<file path="config.mk">
export PLATFORM = ihp-sg13g2
export DESIGN_NAME = div_issue_ctrl
export DESIGN_NICKNAME = d
export VERILOG_FILES = /design/src/rtl/div_ctrl_pkg.sv /design/src/rtl/div_special_case.sv /design/src/rtl/div_issue_ctrl.sv
export SDC_FILE = /design/constraint.sdc
export NUM_CORES = 1
export LEC_CHECK = 0
export ABC_AREA = 1
export BUFFER_PORTS_ARGS = -buffer_cell sg13g2_buf_2
export CAP_MARGIN = 20
export CORE_MARGIN = 20
export CORE_UTILIZATION = 57
export DETAILED_ROUTE_END_ITERATION = 6
export PLACE_DENSITY = 0.82
export SYNTH_ARGS = -nofsm -noshare
export SYNTH_HDL_FRONTEND = slang
export SYNTH_SLANG_ARGS = --single-unit
</file>
<file path="constraint.sdc">
create_clock -name clk -period 12.85 [get_ports clk]
set_input_delay 1.9275 -clock clk [delete_from_list [all_inputs] [get_ports clk]]
set_output_delay 1.9275 -clock clk [all_outputs]
set_load 0.1 [all_outputs]
</file>
<file path="src/rtl/div_ctrl_pkg.sv">
// Shared constants, state encoding and small helpers for the divide issue controller.
package div_ctrl_pkg;

    localparam int XLEN = 64;

    localparam logic [1:0] OP_DIV  = 2'b00;
    localparam logic [1:0] OP_DIVU = 2'b01;
    localparam logic [1:0] OP_REM  = 2'b10;
    localparam logic [1:0] OP_REMU = 2'b11;

    localparam logic [63:0] MIN64 = 64'h8000_0000_0000_0000;
    localparam logic [31:0] MIN32 = 32'h8000_0000;

    typedef enum logic [1:0] {
        IDLE = 2'd0,
        BUSY = 2'd1,
        DONE = 2'd2
    } state_t;

    function automatic logic op_signed(input logic [1:0] op);
        return (op == OP_DIV) || (op == OP_REM);
    endfunction

    function automatic logic op_is_rem(input logic [1:0] op);
        return (op == OP_REM) || (op == OP_REMU);
    endfunction

    function automatic logic [63:0] sext32(input logic [31:0] v);
        return {{32{v[31]}}, v};
    endfunction

endpackage

</file>
<file path="src/rtl/div_special_case.sv">
// Divide-by-zero and signed-overflow detection with their architectural results.
module div_special_case
    import div_ctrl_pkg::*;
(
    input  logic [XLEN-1:0] src1,
    input  logic [XLEN-1:0] src2,
    input  logic [1:0]      op,
    input  logic            word,
    output logic            hit,
    output logic [XLEN-1:0] result
);

    logic            sgn;
    logic            div0;
    logic            ovf;
    logic [XLEN-1:0] quo;
    logic [XLEN-1:0] rmd;

    always_comb begin
        sgn = op_signed(op);
        if (word) begin
            div0 = (src2[31:0] == 32'd0);
            ovf  = sgn && (src1[31:0] == MIN32) && (src2[31:0] == 32'hFFFF_FFFF);
            quo  = div0 ? '1 : sext32(src1[31:0]);
            rmd  = div0 ? sext32(src1[31:0]) : '0;
        end else begin
            div0 = (src2 == '0);
            ovf  = sgn && (src1 == MIN64) && (src2 == '1);
            quo  = div0 ? '1 : src1;
            rmd  = div0 ? src1 : '0;
        end
        hit    = div0 || ovf;
        result = op_is_rem(op) ? rmd : quo;
    end

endmodule

</file>
<file path="src/rtl/div_issue_ctrl.sv">
// Issue/complete sequencer for the shared iterative divider: special cases and
// cache hits are answered locally, everything else is sent to the divider.
module div_issue_ctrl
    import div_ctrl_pkg::*;
#(
    parameter int XLEN_P    = XLEN,
    parameter int TAG_W     = 5,
    parameter bit USE_CACHE = 1'b1
) (
    input  logic              clk,
    input  logic              rst,
    input  logic              flush,
    input  logic              req_valid,
    output logic              req_ready,
    input  logic [1:0]        req_op,
    input  logic              req_word,
    input  logic [XLEN_P-1:0] req_src1,
    input  logic [XLEN_P-1:0] req_src2,
    input  logic [TAG_W-1:0]  req_tag,
    output logic              resp_valid,
    input  logic              resp_ready,
    output logic [XLEN_P-1:0] resp_data,
    output logic [TAG_W-1:0]  resp_tag,
    output logic              div_valid,
    input  logic              div_ready,
    output logic              div_divw,
    output logic              div_signed,
    output logic              div_flush,
    output logic [XLEN_P-1:0] div_dividend,
    output logic [XLEN_P-1:0] div_divisor,
    input  logic              div_out_valid,
    input  logic [XLEN_P-1:0] div_quotient,
    input  logic [XLEN_P-1:0] div_remainder
);

    state_t state, state_n;

    logic              accept;
    logic              req_sgn;
    logic              spc_hit;
    logic [XLEN-1:0]   spc_data;
    logic              cache_hit;
    logic [XLEN-1:0]   cache_raw;
    logic [XLEN-1:0]   cache_data;
    logic              fast;
    logic [XLEN-1:0]   fast_data;
    logic              complete;
    logic [XLEN-1:0]   div_raw;
    logic [XLEN-1:0]   div_data;

    // Key of the op currently at the divider, copied into the cache on completion.
    logic [XLEN-1:0]   p_src1, p_src2;
    logic              p_word, p_sgn, p_rem;

    logic              c_vld;
    logic [XLEN-1:0]   c_src1, c_src2, c_quo, c_rem;
    logic              c_word, c_sgn;

    div_special_case u_spc (
        .src1   (req_src1),
        .src2   (req_src2),
        .op     (req_op),
        .word   (req_word),
        .hit    (spc_hit),
        .result (spc_data)
    );

    assign req_sgn   = op_signed(req_op);
    assign req_ready = (state == IDLE) && div_ready && !flush && !rst;
    assign accept    = req_valid && req_ready;

    assign cache_hit  = USE_CACHE && c_vld && (req_src1 == c_src1) && (req_src2 == c_src2)
                        && (req_word == c_word) && (req_sgn == c_sgn);
    assign cache_raw  = op_is_rem(req_op) ? c_rem : c_quo;
    assign cache_data = req_word ? sext32(cache_raw[31:0]) : cache_raw;

    assign fast      = spc_hit || cache_hit;
    assign fast_data = spc_hit ? spc_data : cache_data;

    assign complete = (state == BUSY) && div_out_valid && !flush;
    assign div_raw  = p_rem ? div_remainder : div_quotient;
    assign div_data = p_word ? sext32(div_raw[31:0]) : div_raw;

    assign div_dividend = req_src1;
    assign div_divisor  = req_src2;
    assign div_divw     = req_word;
    assign div_signed   = req_sgn;

    always_ff @(posedge clk or posedge rst) begin
        if (rst) state <= IDLE;
        else     state <= state_n;
    end

    always_comb begin
        state_n    = state;
        div_valid  = 1'b0;
        div_flush  = flush && (state == BUSY);
        resp_valid = (state == DONE) && !flush;
        case (state)
            IDLE: if (accept) begin
                state_n   = fast ? DONE : BUSY;
                div_valid = !fast;
            end
            BUSY: if (div_out_valid) state_n = DONE;
            DONE: if (resp_ready)    state_n = IDLE;
            default: state_n = IDLE;
        endcase
        if (flush) state_n = IDLE;
    end

    always_ff @(posedge clk or posedge rst) begin
        if (rst) begin
            resp_data <= '0;
            resp_tag  <= '0;
            p_src1    <= '0;
            p_src2    <= '0;
            p_word    <= 1'b0;
            p_sgn     <= 1'b0;
            p_rem     <= 1'b0;
            c_vld     <= 1'b0;
            c_src1    <= '0;
            c_src2    <= '0;
            c_word    <= 1'b0;
            c_sgn     <= 1'b0;
            c_quo     <= '0;
            c_rem     <= '0;
        end else begin
            if (accept) begin
                resp_tag <= req_tag;
                p_src1   <= req_src1;
                p_src2   <= req_src2;
                p_word   <= req_word;
                p_sgn    <= req_sgn;
                p_rem    <= op_is_rem(req_op);
                if (fast) resp_data <= fast_data;
            end
            if (complete) begin
                resp_data <= div_data;
                c_vld     <= 1'b1;
                c_src1    <= p_src1;
                c_src2    <= p_src2;
                c_word    <= p_word;
                c_sgn     <= p_sgn;
                c_quo     <= div_quotient;
                c_rem     <= div_remainder;
            end
        end
    end

endmodule

</file>
<file path="ihp-sg13g2_excerpts/config.mk">
# From ihp-sg13g2/config.mk (excerpt)
# The design's config.mk overrides what is set with ?=.
export DONT_USE_CELLS += \
sg13g2_lgcp_1 \
sg13g2_sighold \
sg13g2_slgcp_1 \
sg13g2_dfrbp_2
export IO_PLACER_V ?= Metal2
export IO_PLACER_H ?= Metal3
export MIN_ROUTING_LAYER    ?= Metal2
export MAX_ROUTING_LAYER    ?= Metal5
</file>
<file path="ihp-sg13g2_excerpts/tech.lef">
# From ihp-sg13g2/lef/sg13g2_tech.lef (excerpt)
LAYER Metal2
  TYPE ROUTING ;
  DIRECTION VERTICAL ;
  PITCH 0.48 ;
  WIDTH 0.20 ;
END Metal2
LAYER Metal3
  TYPE ROUTING ;
  DIRECTION HORIZONTAL ;
  PITCH 0.42 ;
  WIDTH 0.20 ;
END Metal3
LAYER Metal4
  TYPE ROUTING ;
  DIRECTION VERTICAL ;
  PITCH 0.48 ;
  WIDTH 0.20 ;
END Metal4
LAYER Metal5
  TYPE ROUTING ;
  DIRECTION HORIZONTAL ;
  PITCH 0.42 ;
  WIDTH 0.20 ;
END Metal5
# From ihp-sg13g2/lef/sg13g2_stdcell.lef (excerpt)
SITE CoreSite
  CLASS CORE ;
  SIZE 0.48 BY 3.78 ;
END CoreSite
</file>
<file path="ihp-sg13g2_excerpts/setRC.tcl">
# From ihp-sg13g2/setRC.tcl (excerpt)
# Resistance in kohm and capacitance in pF, per um of wire. Final timing uses extracted values instead.
set_layer_rc -layer Metal2 -resistance 2.53519E-03 -capacitance 1.69121E-04
set_layer_rc -layer Metal3 -resistance 1.54329E-03 -capacitance 1.82832E-04
set_layer_rc -layer Metal4 -resistance 6.31424E-04 -capacitance 1.66454E-04
set_layer_rc -layer Metal5 -resistance 6.84051E-04 -capacitance 8.57431E-05
set_wire_rc -signal -resistance 2.07259E-03 -capacitance 1.73072E-04
set_wire_rc -clock -resistance 2.48603E-03 -capacitance 1.44812E-04
</file>
<file path="ihp-sg13g2_excerpts/cells.lib">
/* An excerpt, not the whole library; the values are those that the flow read. Cells: for some kinds
   of gate, the type with the most total area after synthesis (run 1). It also covers part of the
   worst setup path after synthesis (run 1). Some of that path's arcs have their delay table, in
   full. The other tables are samples, cut to their first index points. Everything else is left out.
   */
/* ihp-sg13g2/lib/sg13g2_stdcell_typ_1p20V_25C.lib */
library (sg13g2_stdcell_typ_1p20V_25C) {
  delay_model : table_lookup;
  capacitive_load_unit (1,pf);
  leakage_power_unit : "1pW";
  time_unit : "1ns";
  voltage_unit : "1V";
  nom_temperature : 25;
  nom_voltage : 1.2;
  operating_conditions (sg13g2_stdcell_typ_1p20V_25C) {
    process : 1;
    temperature : 25;
    voltage : 1.2;
  }
  lu_table_template (TIMING_DELAY_7x7ds1) {
    variable_1 : input_net_transition;
    variable_2 : total_output_net_capacitance;
  }
  power_lut_template (passive_POWER_7x1ds1) {
    variable_1 : input_transition_time;
  }
  cell (sg13g2_buf_2) {
    area : 9.072;
    pin (X) {
      direction : "output";
      function : "A";
      timing () {
        related_pin : "A";
        timing_sense : positive_unate;
        timing_type : combinational;
        cell_fall (TIMING_DELAY_7x7ds1) {
          index_1 ("0.0186, 0.0966, 0.174, 0.3294, 0.6408, 1.263, 2.5074");
          index_2 ("0.001, 0.0468, 0.078, 0.1296, 0.216, 0.36, 0.6");
          values ( \
            "0.0610477, 0.122568, 0.157706, 0.215185, 0.311077, 0.470558, 0.736255", \
            "0.0973287, 0.160149, 0.195372, 0.252816, 0.348678, 0.508213, 0.773823", \
            "0.121182, 0.185907, 0.221283, 0.278717, 0.374545, 0.533945, 0.799671", \
            "0.154834, 0.224317, 0.259635, 0.317004, 0.4127, 0.572011, 0.837483", \
            "0.200369, 0.278554, 0.314848, 0.371552, 0.466412, 0.625818, 0.890958", \
            "0.25536, 0.348347, 0.386094, 0.442896, 0.537948, 0.696205, 0.961124", \
            "0.323575, 0.436744, 0.478766, 0.539276, 0.635419, 0.794093, 1.05872" \
          );
        }
      }
    }
    pin (A) {
      direction : "input";
      capacitance : 0.00261926;
    }
  }
  cell (sg13g2_dfrbpq_1) {
    area : 48.9888;
    cell_leakage_power : 510.516;
    pin (Q) {
      direction : "output";
      function : "IQ";
    }
    pin (CLK) {
      direction : "input";
      capacitance : 0.00276968;
      internal_power () {
        rise_power (passive_POWER_7x1ds1) {
          index_1 ("0.0186, 0.0966, 0.174");
          values ( \
            "0.0110468, 0.0106605, 0.0106869" \
          );
        }
      }
    }
    pin (D) {
      direction : "input";
      capacitance : 0.00141962;
    }
    pin (RESET_B) {
      direction : "input";
      capacitance : 0.00508666;
    }
    ff (IQ,IQN) {
      clear : "RESET_B'";
      clocked_on : "CLK";
      next_state : "D";
    }
  }
  cell (sg13g2_mux2_1) {
    area : 18.144;
    cell_leakage_power : 246.339;
    pin (X) {
      direction : "output";
      function : "(!S*A0)+(S*A1)";
    }
    pin (A0) {
      direction : "input";
      capacitance : 0.00278055;
    }
    pin (A1) {
      direction : "input";
      capacitance : 0.00288461;
    }
    pin (S) {
      direction : "input";
      capacitance : 0.00505031;
    }
  }
  cell (sg13g2_nand2_1) {
    area : 7.2576;
    cell_leakage_power : 81.2456;
    pin (Y) {
      direction : "output";
      function : "!(A*B)";
    }
    pin (A) {
      direction : "input";
      capacitance : 0.00288593;
    }
    pin (B) {
      direction : "input";
      capacitance : 0.00297812;
    }
  }
  cell (sg13g2_nand3_1) {
    area : 9.072;
    pin (Y) {
      direction : "output";
      function : "!(A*B*C)";
      timing () {
        related_pin : "B";
        timing_sense : negative_unate;
        timing_type : combinational;
        cell_fall (TIMING_DELAY_7x7ds1) {
          index_1 ("0.0186, 0.0966, 0.174, 0.3294, 0.6408, 1.263, 2.5074");
          index_2 ("0.001, 0.0234, 0.039, 0.0648, 0.108, 0.18, 0.3");
          values ( \
            "0.0533148, 0.188643, 0.281644, 0.435409, 0.692412, 1.12095, 1.83511", \
            "0.0793009, 0.223065, 0.316535, 0.470481, 0.727995, 1.15692, 1.87092", \
            "0.0964369, 0.254611, 0.349713, 0.504202, 0.761771, 1.19054, 1.9057", \
            "0.119542, 0.308527, 0.411013, 0.569884, 0.82877, 1.25777, 1.97299", \
            "0.151558, 0.395689, 0.514605, 0.689952, 0.960926, 1.39386, 2.10871", \
            "0.19783, 0.52577, 0.675432, 0.886294, 1.19177, 1.65365, 2.38264", \
            "0.268195, 0.709684, 0.911292, 1.18024, 1.55747, 2.09096, 2.88425" \
          );
        }
      }
    }
    pin (A) {
      direction : "input";
      capacitance : 0.00287977;
    }
    pin (B) {
      direction : "input";
      capacitance : 0.00300949;
    }
    pin (C) {
      direction : "input";
      capacitance : 0.00297917;
    }
  }
  cell (sg13g2_nor2_1) {
    area : 7.2576;
    cell_leakage_power : 82.9235;
    pin (Y) {
      direction : "output";
      function : "!(A+B)";
    }
    pin (A) {
      direction : "input";
      capacitance : 0.00304068;
    }
    pin (B) {
      direction : "input";
      capacitance : 0.00291906;
    }
  }
}
</file>
**Word-level counts from Yosys, hierarchy flattened**

Cells that the tools add are included.

- Flip-flop bits (word level): 461
- Input bits: 271
- Word-level logic and storage cells: 86

- Eq/ne operators: 15
- Multiplexer cells: 25
- Reduce and logical (&&, ||, !) cells: 31

Operator list:

| kind | count |
|---|---|
| $mux W64 | 15 |
| $eq A64 B64 Y1 | 2 |
| $eq A64 B64 Y1 const B | 2 |
| $eq A32 B32 Y1 const B | 2 |
| $logic_not A64 Y1 | 1 |
| $logic_not A32 Y1 | 1 |
| $logic_and A1 B1 Y1 | 16 |
| $mux W2 | 5 |
| $ne A3 B3 Y1 const B | 3 |
| $eq A2 B2 Y1 const B | 3 |
| $pmux W2 S3 | 1 |
| $logic_not A2 Y1 | 2 |
| $logic_or A1 B1 Y1 | 4 |
| $mux W1 | 4 |
| $reduce_bool A2 Y1 | 2 |
| $logic_not A1 Y1 | 3 |
| $reduce_and A3 Y1 | 1 |
| $eq A1 B1 Y1 | 2 |
| $eq A2 B1 Y1 const B | 1 |
| $reduce_and A2 Y1 | 1 |

**Depth between registers and ports, before layout**

Gate-level depths: netlist (run 1).

- Depth in word-level cells: 11
- Mapped depth: 19
- Mapped depth without buffers: 16

**Hierarchy**

Synthesis (run 1) repeated with hierarchy kept, for this count alone.

- Cells, all modules: 3040
- Area, all modules: 46984.7 µm²

By module, submodules not included:

| module | times used | cells each | area each (µm²) | sequential area each (µm²) |
|---|---|---|---|---|
| div_issue_ctrl | 1 | 2594 | 42876.9 | 22583.8 |
| div_special_case | 1 | 446 | 4107.8 | 0.0 |

**Worst setup path before layout (run 1)**

Ideal clock, no wire load.

- Path type: input-to-output
- Start point: input rst
- End point: output div_valid
- Arrival time: 11.295 ns
- Required time: 10.922 ns
- Slack: -0.372 ns
- Cell stages on the path: 9
- Cells stage by stage: inv_1 > nand3_1 > nor2_1 > nand2_1 > buf_2 > nand3_1 > nand2_1 > nor2_1 > nor2b_1

- Word-level cells in the longest chain between the ends: 5

RTL lines:

| element | RTL line | text |
|---|---|---|
| from (decl) | div_issue_ctrl.sv:11 | `input logic rst,` |
| $logic_not A1 Y1 (no line) | - |  |
| $logic_and A1 B1 Y1 | div_issue_ctrl.sv:69 | `assign req_ready = (state == IDLE) && div_ready && !flush && !rst;` |
| net req_ready | div_issue_ctrl.sv:14 | `output logic req_ready,` |
| $logic_and A1 B1 Y1 | div_issue_ctrl.sv:70 | `assign accept = req_valid && req_ready;` |
| $mux W1 | div_issue_ctrl.sv:100 | `IDLE: if (accept) begin` |
| $mux W1 | div_issue_ctrl.sv:99 | `case (state)` |
| to (decl) | div_issue_ctrl.sv:24 | `output logic div_valid,` |

The timed path passes the listed nets, and every way through them passes these cells.

**Final worst setup path (run 1)**

- Start point: input req_src2[17]
- End point: output div_valid

- Word-level cells in the longest chain between the ends: 8
- Elaborated cells between the ends (all ways): 17
- Those cells by class: 3 x eq/ne; 4 x mux; 10 x reduce/logical

RTL lines:

| element | RTL line | text |
|---|---|---|
| from (decl) | div_issue_ctrl.sv:18 | `input logic [XLEN_P-1:0] req_src2,` |
| $eq A64 B64 Y1, or another cell as far along | div_special_case.sv:28 | `ovf = sgn && (src1 == MIN64) && (src2 == '1);` |
| $logic_and A1 B1 Y1 (on tied branches) | div_special_case.sv:28, div_issue_ctrl.sv:72, div_special_case.sv:23 |  |
| $mux W1 or $logic_and A1 B1 Y1 (tied branches) | div_special_case.sv:21, div_issue_ctrl.sv:73 |  |
| $logic_or A1 B1 Y1 or $logic_and A1 B1 Y1 (tied branches) | div_special_case.sv:32, div_issue_ctrl.sv:73 |  |
| $logic_or A1 B1 Y1 * | div_issue_ctrl.sv:77 | `assign fast = spc_hit \|\| cache_hit;` |
| $logic_not A1 Y1 * | div_issue_ctrl.sv:102 | `div_valid = !fast;` |
| $mux W1 * | div_issue_ctrl.sv:100 |  |
| $mux W1 * | div_issue_ctrl.sv:99 |  |

Mark *: on every way between the ends. The rest lies on a longest branch, timed or not.

**The excerpt's cells in the synthesized netlist (run 1)**

Cells by type:

| cell | count | area (µm²) |
|---|---|---|
| dfrbpq_1 | 461 | 22583.8 |
| nand2_1 | 560 | 4064.3 |
| mux2_1 | 181 | 3284.1 |
| nor2_1 | 352 | 2554.7 |
| nand3_1 | 108 | 979.8 |
| buf_2 | 20 | 181.4 |
| other types (25) | 1370 | 12655.8 |
| all cells | 3052 | 46303.9 |

**Cell delays on the worst setup path before layout (run 1)**

Ideal clock, no wire load.

- Path type: input-to-output
- Arrival at the input port: 1.9275 ns

Arc by arc:

| cell | pins | transitions | input transition (ns) | output load (pF) | arc delay (ns) |
|---|---|---|---|---|---|
| inv_1 | A -> Y | fall -> rise | 0.0000 | 2.3526 | 6.5088 |
| nand3_1 | B -> Y | rise -> fall | 9.4593 | 0.0028 | 0.7499 |
| nor2_1 | B -> Y | fall -> rise | 0.7948 | 0.1029 | 0.9743 |
| nand2_1 | A -> Y | rise -> fall | 0.9269 | 0.0026 | 0.1432 |
| buf_2 | A -> X | fall -> fall | 0.1332 | 0.0096 | 0.1205 |
| nand3_1 | A -> Y | fall -> rise | 0.0321 | 0.0029 | 0.0355 |
| nand2_1 | A -> Y | rise -> fall | 0.0374 | 0.0056 | 0.0559 |
| nor2_1 | B -> Y | fall -> rise | 0.0471 | 0.0082 | 0.0881 |
| nor2b_1 | B_N -> Y | rise -> rise | 0.0899 | 0.1027 | 0.6907 |

- Arrival time: 11.2945 ns
- Required time: 10.9225 ns
- Slack: -0.3720 ns

==> results of run 1 <==
==> routing by layer <==
layer   up-vias  global-route usage
Metal1    11000                   -
Metal2    10800               0.345
Metal3      908               0.222
Metal4        8             0.00803
Metal5        -                   0
==> worst max path at each step <==
stage,endpoint
after detailed placement,div_valid
after global routing,div_valid
after global placement,div_valid
after floorplan,div_valid
after CTS,div_valid
final,div_valid
==> per-stage QoR <==
stage | hold slack, ps | cells | instance area, um2 | util | total power [mW]
floorplan | 266 | 3052 | 46300 | - | 4.34
global placement | 274 | 3508 | 49600 | 0.623 | 4.67
detailed placement | 277 | 3508 | 49600 | 0.623 | 4.75
CTS | 279 | 3590 | 53300 | 0.670 | 6.12
global route | 295 | 3590 | 53300 | 0.670 | 6.35
finish | 289 | 3590 | 53300 | 0.670 | 6.15
==> cells in the final DEF (no fill, tap or decap), types with 2 or more instances in the layout <==
cell type / instances
sg13g2_nor2_1: 352
sg13g2_mux2_1: 181
sg13g2_nand2b_1: 127
sg13g2_o21ai_1: 256
sg13g2_inv_2: 47
sg13g2_nand2_2: 126
sg13g2_dfrbpq_1: 461
sg13g2_nor2b_1: 43
sg13g2_nor2b_2: 29
sg13g2_a21oi_1: 147
sg13g2_nor4_1: 4
sg13g2_xor2_1: 9
sg13g2_a22oi_1: 38
sg13g2_xnor2_1: 26
sg13g2_nor3_1: 13
sg13g2_nand3_1: 108
sg13g2_buf_16: 81
sg13g2_nand2_1: 560
sg13g2_nor2_2: 22
sg13g2_buf_2: 473
sg13g2_buf_1: 294
sg13g2_a21o_1: 2
sg13g2_inv_1: 180
sg13g2_nand4_1: 4
sg13g2_inv_4: 2
==> power by group <==
| part | internal (mW) | switching (mW) | total (mW) |
|---|---|---|---|
| Sequential | 2.87 | 0.252 | 3.12 |
| Clock | 0.921 | 0.453 | 1.37 |
| Combinational | 0.592 | 1.06 | 1.66 |
| Total | 4.38 | 1.77 | 6.15 |
==> final cells by class <==
| type | count | area, um2 | share of cell area |
|---|---|---|---|
| Inverter | 230 | 1360 | 0.0255 |
| Sequential cell | 461 | 22600 | 0.424 |
| Timing Repair Buffer | 767 | 6420 | 0.120 |
| Multi-Input combinational cell | 2050 | 19300 | 0.361 |
| Clock buffer | 82 | 3700 | 0.0693 |
==> registers in the layout, summed over array words and instances, names as in the netlist, 2 cells and up <==
register / flops
c_quo: 64
c_rem: 64
resp_tag: 5
state: 2
resp_data: 64
p_src1: 64
p_src2: 64
c_src1: 64
c_src2: 64
==> cell families (layout without fill, tap and decap cells) <==
logic type / after synthesis / after routing / synth area share
simple gates: 1390 / 1390 / 0.245
buf+inv: 541 / 1079 / 0.0964
flops: 461 / 461 / 0.488
compound gates: 444 / 444 / 0.0887
mux: 181 / 181 / 0.0709
xor+xnor: 35 / 35 / 0.0110
==> tightest hold or removal path, stage by stage (launching register included) <==
cell and delay [ps]:
sg13g2_dfrbpq_1 170, sg13g2_nand2_1 40, sg13g2_o21ai_1 40
==> results list, run 1 <==
* Count of boundary I/O pins: between 400 and 500
* Transition time at the pin with the least slew margin: roughly 360 ps
* Tap cells: 0
- Cell taking the most area after synthesis: sg13g2_dfrbpq_1
* Pin count of the biggest net entering global routing: 17
* Register-to-register setup slack: just under 10000 ps
- Number of buffers created by CTS: between 70 and 80
- In this design, the stage delay of the slowest critical-path cell is about 330 ps.
- Starting DRC count in detailed routing: roughly 1500
- Placer Congestion: 0.631
- In this run the tightest slew margin relative to its limit is 0.857.
- Antenna violations before repair: 0
- TritonCTS built the clock tree.
- Summed over all cells, the static leakage comes to 2030 nW.
* Maximum capacitance violations: 0
- Adding up every negative setup slack in the final design gives 0 ps.
- The worst hold path passes through 2 cells.
* Wire length reported by the detailed router: about 120 mm
- After clock tree synthesis, the clock-pin slew on the worst setup and hold paths is ~20 ps.
- Kind of start point of the critical path: primary input
* Mean area per synthesized cell: around 15 um2
- For this run, design rule violations remaining after detail routing come to 0.
* Clock root buffer: sg13g2_buf_16
- Mapped Nets: about 3300
* Standard-cell row count: 74
- CP delay by family, top: simple AND/OR/NAND/NOR gates
* Overflow after GRT: 0
- The worst setup path is of the in2out kind.
* CP max stage cell: sg13g2_nor4_1
- The signal on the critical path passes through buf_2 > xor2_1 > nor4_1 > nand3_1 > nor2_1 > nand3_1 > nand3_1 > nor2b_1 > buf_2.
- From synthesis to final layout, the design area changed by 15.2%.
- In the global route stage, overall resource usage came out at 0.141.
* Launching point of the worst reg2reg path: c_src2[17]
* Final critical path time including I/O delays and setup: 5630 ps
- Worst EP required: 10920 ps
- In this design, the critical path's most frequently occurring cell is sg13g2_nand3_1.
- Max-fanout violation count: 1
- Setup violators final: 0
- Number of nets in the layout: 3856
- Post-Syn Area: approximately 0.046 mm2
- The share of the Yosys chip area taken by registers is 0.488.
* Syn. warnings: 1
* Worst hold start: p_src1[59]
- Dominant register cell in the synthesized netlist: sg13g2_dfrbpq_1
* Count of different cell masters after synthesis: 31
- After filler insertion, the fill cell instance count of the layout stands at 3774.
- Routed Metal2 length: between 50 and 60 mm
- Max Root-Sink Buffers: 3
- Buffering stage count on the worst path with inverters included: 2
- Based on the critical path, the design can be clocked at up to ~180 MHz.
* Total core area: around 0.080 mm2
- The die covers approximately 0.11 mm2.
* First-pass GRT wire length: ~170 mm
* Maximum resistive drop on vdd: about 3.8 mV
* Crit. End Element: primary output
- Setup repair after global routing missed its margin: false
* Post-CTS repair timing setup buffer count: 0
- At the worst endpoint, the arrival time is around 3700 ps.
* Number of port buffers: about 470
* Depth of the critical timing path with buffers and inverters included: 9
- sg13g2_nand2_1 is the most common cell in the netlist.
- The number of cells on the worst reg-to-reg path is 14.
- Measured along the x axis, the die boundary spans 325 um.
* Fraction of layout cells with a size suffix above 1: 0.218
- Number of H-tree levels: 4
- Gates resized during post-CTS repair numbered 0.
- In this run the remaining antenna-violating nets after routing total 0.
* Max Transition Viols Final: 0
- At the placement stage, the worst setup path has a slack of roughly 7300 ps.
- Maximum fanout along the worst path: 4
- Outcome: complete, but fails checks
* Failing checks: max-fanout violations
- Metal3 wirelength from detailed routing: between 50 and 60 mm
- Starting density of the core: 0.582
- Synthesis produced a netlist whose cell count is just over 3000.
- Area contributors post-synth: sg13g2_dfrbpq_1 49%, sg13g2_nand2_1 8.8%, sg13g2_mux2_1 7.1%, sg13g2_nor2_1 5.5%, sg13g2_o21ai_1 5.0%
- Number of hold-slack violations in the final timing report: 0
- Metal4 WL post-DR: between 6 and 7 mm
- Die outline height: 325 um
* Post-synthesis sequential element count: about 460
- Post-detailed-placement half-perimeter wirelength: approximately 96 mm
* Cell types with the highest counts after synthesis: 560 x sg13g2_nand2_1, 461 x sg13g2_dfrbpq_1, 352 x sg13g2_nor2_1
* First-pass iteration count of the detailed router: 5
* Via count: 22700
* Uppermost metal layer occupied by signal nets: Metal5
- Hold Crit Class: reg2reg
- For this design, the CTS-stage hold fixing added 0 buffers.
- Wire length per cell after detailed routing: roughly 33 um
- Of the post-synthesis cell area, the dominant cell type holds 0.488.
* Final clock skew: between 9 and 10 ps
- Vias per cell: 6.32
* Sinks on Clock Net: between 400 and 500
* First element of the critical path: req_src2[17]
- Hold Crit Endpoint: c_src1[59]
* Total power divided by cell area: roughly 120 mW/mm2
- Destination of the worst register-to-register timing path: resp_data[52]
- The repair_antennas step left the layout with diodes totalling 0.
- Once routing completed, OpenROAD measured the worst setup slack at about 7200 ps.
- Number of global-route vias before repair: 22500
- Of the available clock period, the critical path in the final layout requires 0.438.
* Insertion delay of the later-clocked pin in the worst-skew pair: approximately 320 ps
(Power assumes the default switching activity.)
==> run 2, diff against run 1 <==
Clock period 12.85 ns to 5.6 ns, I/O delays scaled along.
==> run 2 against run 1 <==
Compared with the run above:
- the flow still finishes with violations (max-fanout violations)
- non-clock buffer count rose by 1
- critical path depth did not move
- count of clock-buffer cells in the layout did not move
- critical endpoint unchanged
- highest routed layer unchanged
==> results list, run 2 (synthesis gave the netlist of run 1 again) <==
* CP delay by family, top: simple AND/OR/NAND/NOR gates (unchanged)
- Highest-count cells in the layout ignoring fill and taps: 560 x sg13g2_nand2_1, 473 x sg13g2_buf_2, 461 x sg13g2_dfrbpq_1 (unchanged).
* Number of buffers created by CTS: 75 (unchanged)
- The clock-pin slew on the worst setup and hold paths came to 20 ps (about the same).
* Starting density of the core: 0.582 (unchanged)
- Outcome: complete, but fails checks (unchanged).
- CP max stage cell: sg13g2_nor4_1 (unchanged)
* Via count: 22700 (about the same)
* Number of hold-slack violations in the final timing report: 0 (unchanged)
- The H-tree depth is 4 (unchanged).
- Routed Metal2 length: 58.4 mm (was 58.7 mm)
* Die area: 0.106 mm2 (unchanged)
* Count of non-filler cells in the finished layout: 3591 (was 3590)
* Cell type with the highest occurrence count on the critical path: sg13g2_nand3_1 (unchanged)
- The core area came to 0.0796 mm2 (unchanged).
- TritonCTS clock tree: done (unchanged)
- The smallest clock period supported by the final layout is computed as 3410 ps.
* Static leakage: 2030 nW (about the same)
- The routed wire length on Metal3 is 50.9 mm (was 51.9 mm).
* Max stage delay on crit path: 310 ps (was 330 ps)
- The share of final-layout standard cells stronger than drive strength 1 is 0.218 (about the same).
- The global route total overflow was 0 (unchanged).
- Width of the die: 325 um (unchanged)
- The type of the most critical hold path was reg2reg (unchanged).
* Critical path type: in2out (unchanged)
* Clock root buffer: sg13g2_buf_16 (unchanged)
- Die outline height: 325 um (unchanged)
* Maximum capacitance violations: 0 (unchanged)
- Residual DRC count: 0 (unchanged)
- The total power is 14.1 mW (was 6.15 mW).
- The last weighted congestion value of the routability-driven placer was 0.609 (was 0.631).
* First-pass iteration count of the detailed router: 5 (unchanged)
- Failing checks: max-fanout violations (unchanged).
* Buffering stage count on the worst path with inverters included: 2 (unchanged)
- The number of max-fanout violations in the final report was 1 (unchanged).
* Number of global-route vias before repair: 22500 (about the same)
- The largest voltage drop on the vdd net was 13.0 mV (was 3.80 mV).
- The share of the core filled with cells in the final layout is 0.670 (about the same).
* Final worst-path cycle share: 0.609
- Standard-cell row count: 74 (unchanged)
- Final clock skew: 8.40 ps (was 9.13 ps)
- Total track usage: 0.139 (was 0.141)
- Number of nets in the layout: 3857 (was 3856)
- The kind of end point of the critical path was a primary output (unchanged).
- The count of inserted antenna diode cells came to 0 (unchanged).
- Hold buffer count at CTS: 0 (unchanged)
- Sinks on Clock Net: 461 (unchanged)
- The kind of launch point of the worst setup path is a primary input (unchanged).
- The Metal4 wirelength from detailed routing came to 6.63 mm (was 6.79 mm).
* Cell-by-cell listing of the critical path: buf_2 > xor2_1 > nor4_1 > nand3_1 > nor2_1 > nand3_1 > nand3_1 > nor2b_1 > buf_2 (unchanged)
- The most common library cell in the layout ignoring fill and taps is sg13g2_nand2_1 (unchanged).
- The total negative setup slack was 0 ps (unchanged).
* Tightest slew margin relative to the limit: 0.840 (was 0.857)
- The number of instances resized during post-cts repair was 0 (unchanged).
- The number of nets with antenna violations after routing came to 0 (unchanged).
* Wire length reported by the detailed router: 116 mm (was 117 mm)
- The routed length per placed instance was 32.3 um (was 32.7 um).
- Post-detailed-placement half-perimeter wirelength: 95.0 mm (was 96.2 mm)
- Setup repair after global routing missed its margin: false (unchanged)
- Max Root-Sink Buffers: 3 (unchanged)
- Starting DRC count in detailed routing: 1693 (was 1545)
* Antenna violations before repair: 0 (unchanged)
- The area added between synthesis and finish came to 15.2% (about the same).
* Pre-CTS setup slack: 1900 ps (was 7280 ps)
- The maximum fanout encountered on the critical timing path is 4 (unchanged).
- The final worst hold slack is 284 ps (was 289 ps).
* Post-CTS repair timing setup buffer count: 0 (unchanged)
* Vias per cell: 6.32 (about the same)
* Transition time at the pin with the least slew margin: 401 ps (was 359 ps)
- The setup-violating endpoint count in the final report came to 0 (unchanged).
- Total power divided by cell area: 264 mW/mm2 (was 115 mW/mm2)
* F_max: between 200 and 300 MHz
- The placed cell count was 3509 (was 3508).
* Number of port buffers: 473 (unchanged)
- The total I/O pin count came to 474 (unchanged).
- First-pass GRT wire length: 171 mm (was 172 mm)
- Max Transition Viols Final: 0 (unchanged)
- The arrival time at the worst endpoint was 2570 ps (was 3700 ps).
- Insertion delay of the later-clocked pin in the worst-skew pair: 320 ps (about the same)
- The final worst-path setup slack came to 2190 ps (was 7220 ps).
- Worst EP required: 4760 ps (was 10920 ps)
* Tap cells: 0 (unchanged)
- The placement-stage cell area was 0.0496 mm2 (about the same).
- The pin count of the biggest net entering global routing is 17 (unchanged).
- Design Area, Final: 0.0533 mm2 (about the same)
-- run 2: changes by cell type in the layout (fill, tap and decap cells not counted), sizes merged --
cell,previous run,this run
buf,849,850
-- run 2: final cells by class --
type / instances / area (um2)
fillers: 3765 / 26300
multi-input cells: 2050 / 19300
clock buffers: 82 / 3700
inverters: 230 / 1360
flip-flops and latches: 461 / 22600
repair buffers: 768 / 6430
-- run 2: metal layers --
layer   up-vias  track usage  share of wire
Metal2    10800        0.348           0.50
Metal3      906        0.218           0.44
Metal5        -            0        0.00031
Metal1    11000            -              -
Metal4        7      0.00462          0.057
-- run 2: tightest hold or removal path, stage by stage, from the launching register on --
cell	delay, ps
sg13g2_dfrbpq_1	170
sg13g2_nand2_1	40
sg13g2_o21ai_1	40
-- run 2: final timing paths --
check                                end  depth (start not counted)    startpoint  slack, ps
max in group asynchronous  resp_data[47]                         13           rst       2350
min in group asynchronous   resp_data[8]                          3           rst        960
hold reg to reg                c_src1[5]                          2     p_src1[5]        280
hold / removal                 c_src1[5]                          2     p_src1[5]        280
setup / recovery               div_valid                          9  req_src2[17]       2190
setup reg to reg           resp_data[21]                         13    c_src2[17]       2690
-- run 2: where the power goes --
| part | switching [mW] | internal, mW |
|---|---|---|
| clock network | 1.03 | 2.11 |
| logic | 2.43 | 1.36 |
| registers | 0.577 | 6.58 |
==> run 3, diff against run 2 <==
Settings changed: CORE_UTILIZATION 57 to 52, PLACE_DENSITY 0.82 to 0.79.
Clock period 5.6 ns to 2.8 ns, I/O delays scaled along.
==> run 3 against run 2 <==
Compared with the run above:
- the flow still finishes with violations (max-fanout violations)
- global-route usage decreased by 1.3 points
- clock power grew 100%
- largest power group unchanged
- critical path depth did not move
- highest routed layer unchanged
- largest cell class unchanged
- power increased by 100%
- sequential share of layout area down 0.25 points
==> results list, run 3 (synthesis gave the netlist of run 1 again) <==
* Final critical path time including I/O delays and setup: roughly 2300 ps
- The cell-internal power came to 20.2 mW (was 10.1 mW).
- The number of buffers added for setup after CTS was 0 (unchanged).
- The vertical extent of the die came to 338 um (was 325 um).
* Launching point of the worst reg2reg path: c_src2[16] (was c_src2[17])
* CP delay by family, top: simple AND/OR/NAND/NOR gates (unchanged)
- The setup-violating endpoint count in the final report came to 0 (unchanged).
- The routed length per placed instance came to 31.6 um (was 32.3 um).
- Residual DRC count: 0 (unchanged)
- The worst reg-to-reg path cell count was 16 (was 13).
- The sequential power share was 0.508 (about the same).
- The number of hold buffers added after CTS was 0 (unchanged).
* Static leakage: 2510 nW (was 2030 nW)
* Fillers: 4512 (was 3765)
- Fraction of layout cells with a size suffix above 1: 0.222 (was 0.218)
- Max Root-Sink Buffers: 3 (unchanged)
- Area of combinational cells with multiple inputs: 0.0193 mm2 (about the same)
* Clock root buffer: sg13g2_buf_16 (unchanged)
* Outcome: complete, but fails checks (unchanged)
* Maximum fanout along the worst path: 5 (was 4)
- Insertion delay of the later-clocked pin in the worst-skew pair: 320 ps (about the same)
- The number of buffers added by the clock tree synthesis step was 75 (unchanged).
- Worst Setup Slack, final: 510 ps (was 2190 ps)
- The initial antenna violation count is 0 (unchanged).
- The global-route wire length before repair was 167 mm (was 171 mm).
- Total track usage: 0.127 (was 0.139)
* Number of port buffers: 473 (unchanged)
* Register-to-register setup slack: 670 ps (was 2690 ps)
- F_max: roughly 440 MHz
* Net switching power figure: 7.97 mW (was 4.03 mW)
* Wire length reported by the detailed router: 114 mm (was 116 mm)
- Failing checks: max-fanout violations (unchanged)
- Worst EP required: 2380 ps (was 4760 ps)
- The maximum cell stage delay along the critical path was 270 ps (was 310 ps).
- The clock-pin slew on the worst setup and hold paths was 20 ps (about the same).
* Via count: 22000 (was 22700)
- The power per standard cell area came to 524 mW/mm2 (was 264 mW/mm2).
* Sinks on Clock Net: 461 (unchanged)
- Post-detailed-placement half-perimeter wirelength: 93.6 mm (was 95.0 mm)
- The count of inserted antenna diode cells is 0 (unchanged).
- The share of power burned in combinational logic was 0.269 (about the same).
* Setup TNS after final layout: 0 ps (unchanged)
- Final clock skew: 6.53 ps (was 8.40 ps)
- Starting DRC count in detailed routing: 1222 (was 1693)
* Width of the die: 338 um (was 325 um)
- Number of H-tree levels: 4 (unchanged)
* Tightest slew margin relative to the limit: 0.882 (was 0.840)
- Total core area: 0.0879 mm2 (was 0.0796 mm2)
- Final worst-path cycle share: 0.818
* Setup repair after global routing missed its margin: false (unchanged)
- Highest-count cells in the layout ignoring fill and taps: 560 x sg13g2_nand2_1, 485 x sg13g2_buf_2, 461 x sg13g2_dfrbpq_1 (was 560 x sg13g2_nand2_1, 473 x sg13g2_buf_2, 461 x sg13g2_dfrbpq_1)
* Kind of start point of the critical path: register (was primary input)
* Number of hold-slack violations in the final timing report: 0 (unchanged)
- The number of instances resized during post-cts repair is 0 (unchanged).
- The total count of max-transition violations in the final report was 0 (unchanged).
- Number of global-route vias before repair: 22100 (was 22500)
- Overflow after GRT: 0 (unchanged)
- The number of max-fanout violations in the final report is 1 (unchanged).
- Sequential standard cell area: 0.0226 mm2 (unchanged)
- TritonCTS clock tree: done (unchanged)
- Destination of the worst register-to-register timing path: resp_data[8] (was resp_data[21])
- Pin count of the biggest net entering global routing: 17 (unchanged)
- The initial core utilization is 0.527 (was 0.582).
- The first-pass iteration count of the detailed router was 5 (unchanged).
- Area growth from synthesis to final layout: 15.9% (was 15.2%)
- Maximum capacitance violations: 0 (unchanged)
- Hold Crit Class: in2reg (was reg2reg)
* Crit path DAT: 1870 ps (was 2570 ps)
* Power share of the clock group: 0.223 (about the same)
- The number of nets with antenna violations after routing is 0 (unchanged).
- The number of nets in the layout is 3882 (was 3857).
* Maximum resistive drop on vdd: 9.11 mV (was 13.0 mV)
- The end point of the worst hold path is c_quo[63] (was c_src1[5]).
- Cell-by-cell listing of the critical path: inv_1 > nand3_1 > nor2_2 > nand2_1 > nand3_1 > nand2_1 > nor2_1 > nor2b_2 > buf_16 (was buf_2 > xor2_1 > nor4_1 > nand3_1 > nor2_1 > nand3_1 > nand3_1 > nor2b_1 > buf_2)
* Pre-CTS setup slack: 354 ps (was 1900 ps)
* Placer Congestion: 0.600 (was 0.609)
- Net switching share of the total power: 0.283 (was 0.286)
- The start-to-end type of the worst setup path was reg2out (was in2out).
- Tap cells: 0 (unchanged)
* Worst hold start: div_quotient[63] (was p_src1[5])
- The standard-cell row count came to 78 (was 74).
- Buffering stage count on the worst path with inverters included: 2 (unchanged)
- The die area is 0.115 mm2 (was 0.106 mm2).
* Commonest non-fill, non-tap cell in the layout: sg13g2_nand2_1 (unchanged)
* Cells on Worst Hold Path: 3 (was 2)
- The kind of end point of the critical path is a primary output (unchanged).
* Transition time at the pin with the least slew margin: 296 ps (was 401 ps)
- The total I/O pin count came to 474 (unchanged).
* Vias per cell: 6.08 (was 6.32)
* CP max stage cell: sg13g2_nor2b_2 (was sg13g2_nor4_1)
==> run 3: cell count changes in the layout (fill, tap and decap cells not counted) <==
cell and delta:
sg13g2_buf_1 +8, sg13g2_buf_16 +1, sg13g2_buf_2 +12, sg13g2_buf_4 +2, sg13g2_buf_8 +2, sg13g2_inv_16 +1
sg13g2_inv_4 -1, sg13g2_nor2_1 -1, sg13g2_nor2_2 +1, sg13g2_nor2b_1 -1, sg13g2_nor2b_2 +1
==> run 3: layout make-up <==
cell class,instances,area share
Inverter,230,0.0259
Timing Repair Buffer,793,0.125
Clock buffer,82,0.0689
Multi-Input combinational cell,2050,0.359
Sequential cell,461,0.421
==> run 3: worst reg2reg max path: stages (launching register included) <==
cell	delay, ps
sg13g2_dfrbpq_1	200
sg13g2_nor2_1	70
sg13g2_nor2_1	150
sg13g2_nand2_1	110
sg13g2_nor2_1	90
sg13g2_nand2_1	80
sg13g2_nor2_1	120
sg13g2_nand2_1	70
sg13g2_nor2_1	100
sg13g2_nand3_1	120
sg13g2_buf_1	100
sg13g2_nand3_1	70
sg13g2_nand2_2	140
sg13g2_buf_1	230
sg13g2_buf_1	250
sg13g2_nand2_2	80
sg13g2_nand2_2	60
==> run 3: worst max-delay path by stage <==
stage | startpoint | to | slack [ps] | cells after the start
2_1_floorplan | rst | div_valid | 150 | 9
3_3_place_gp | req_src2[10] | resp_data[27] | 360 | 18
3_5_place_dp | req_src2[61] | resp_data[50] | 350 | 17
4_1_cts | state[0] | div_valid | 500 | 9
5_1_grt | c_src2[20] | div_valid | 370 | 12
6_report | state[0] | div_valid | 510 | 9
==> run 3: power groups by stage <==
| stage | Clock (mW) | Sequential [mW] | Combinational, mW |
|---|---|---|---|
| 2_1_floorplan | 0 | 15.4 | 4.37 |
| 3_3_place_gp | 0 | 14.3 | 7.31 |
| 4_1_cts | 6.28 | 14.3 | 7.52 |
| 6_report | 6.28 | 14.3 | 7.56 |
| 3_5_place_dp | 0 | 14.3 | 7.47 |
| 5_1_grt | 6.52 | 14.5 | 8.16 |
==> run 3: metrics by stage <==
stage	std cells	power, mW	hold WS (ps)	area (um2)	utilization
2_1_floorplan	3052	19.8	266	46300	-
3_3_place_gp	3534	21.6	271	50000	0.568
3_5_place_dp	3534	21.8	275	50000	0.568
4_1_cts	3616	28.1	224	53700	0.610
5_1_grt	3616	29.2	236	53700	0.610
6_report	3616	28.1	276	53700	0.610
==> run 3: metal layers <==
| metal | GRT usage | routed length (um) | up-vias |
|---|---|---|---|
| Metal1 | - | - | 11100 |
| Metal2 | 0.302 | 55800 | 10200 |
| Metal3 | 0.209 | 52700 | 694 |
| Metal4 | 0.00467 | 5830 | 4 |
| Metal5 | 0 | 30 | - |
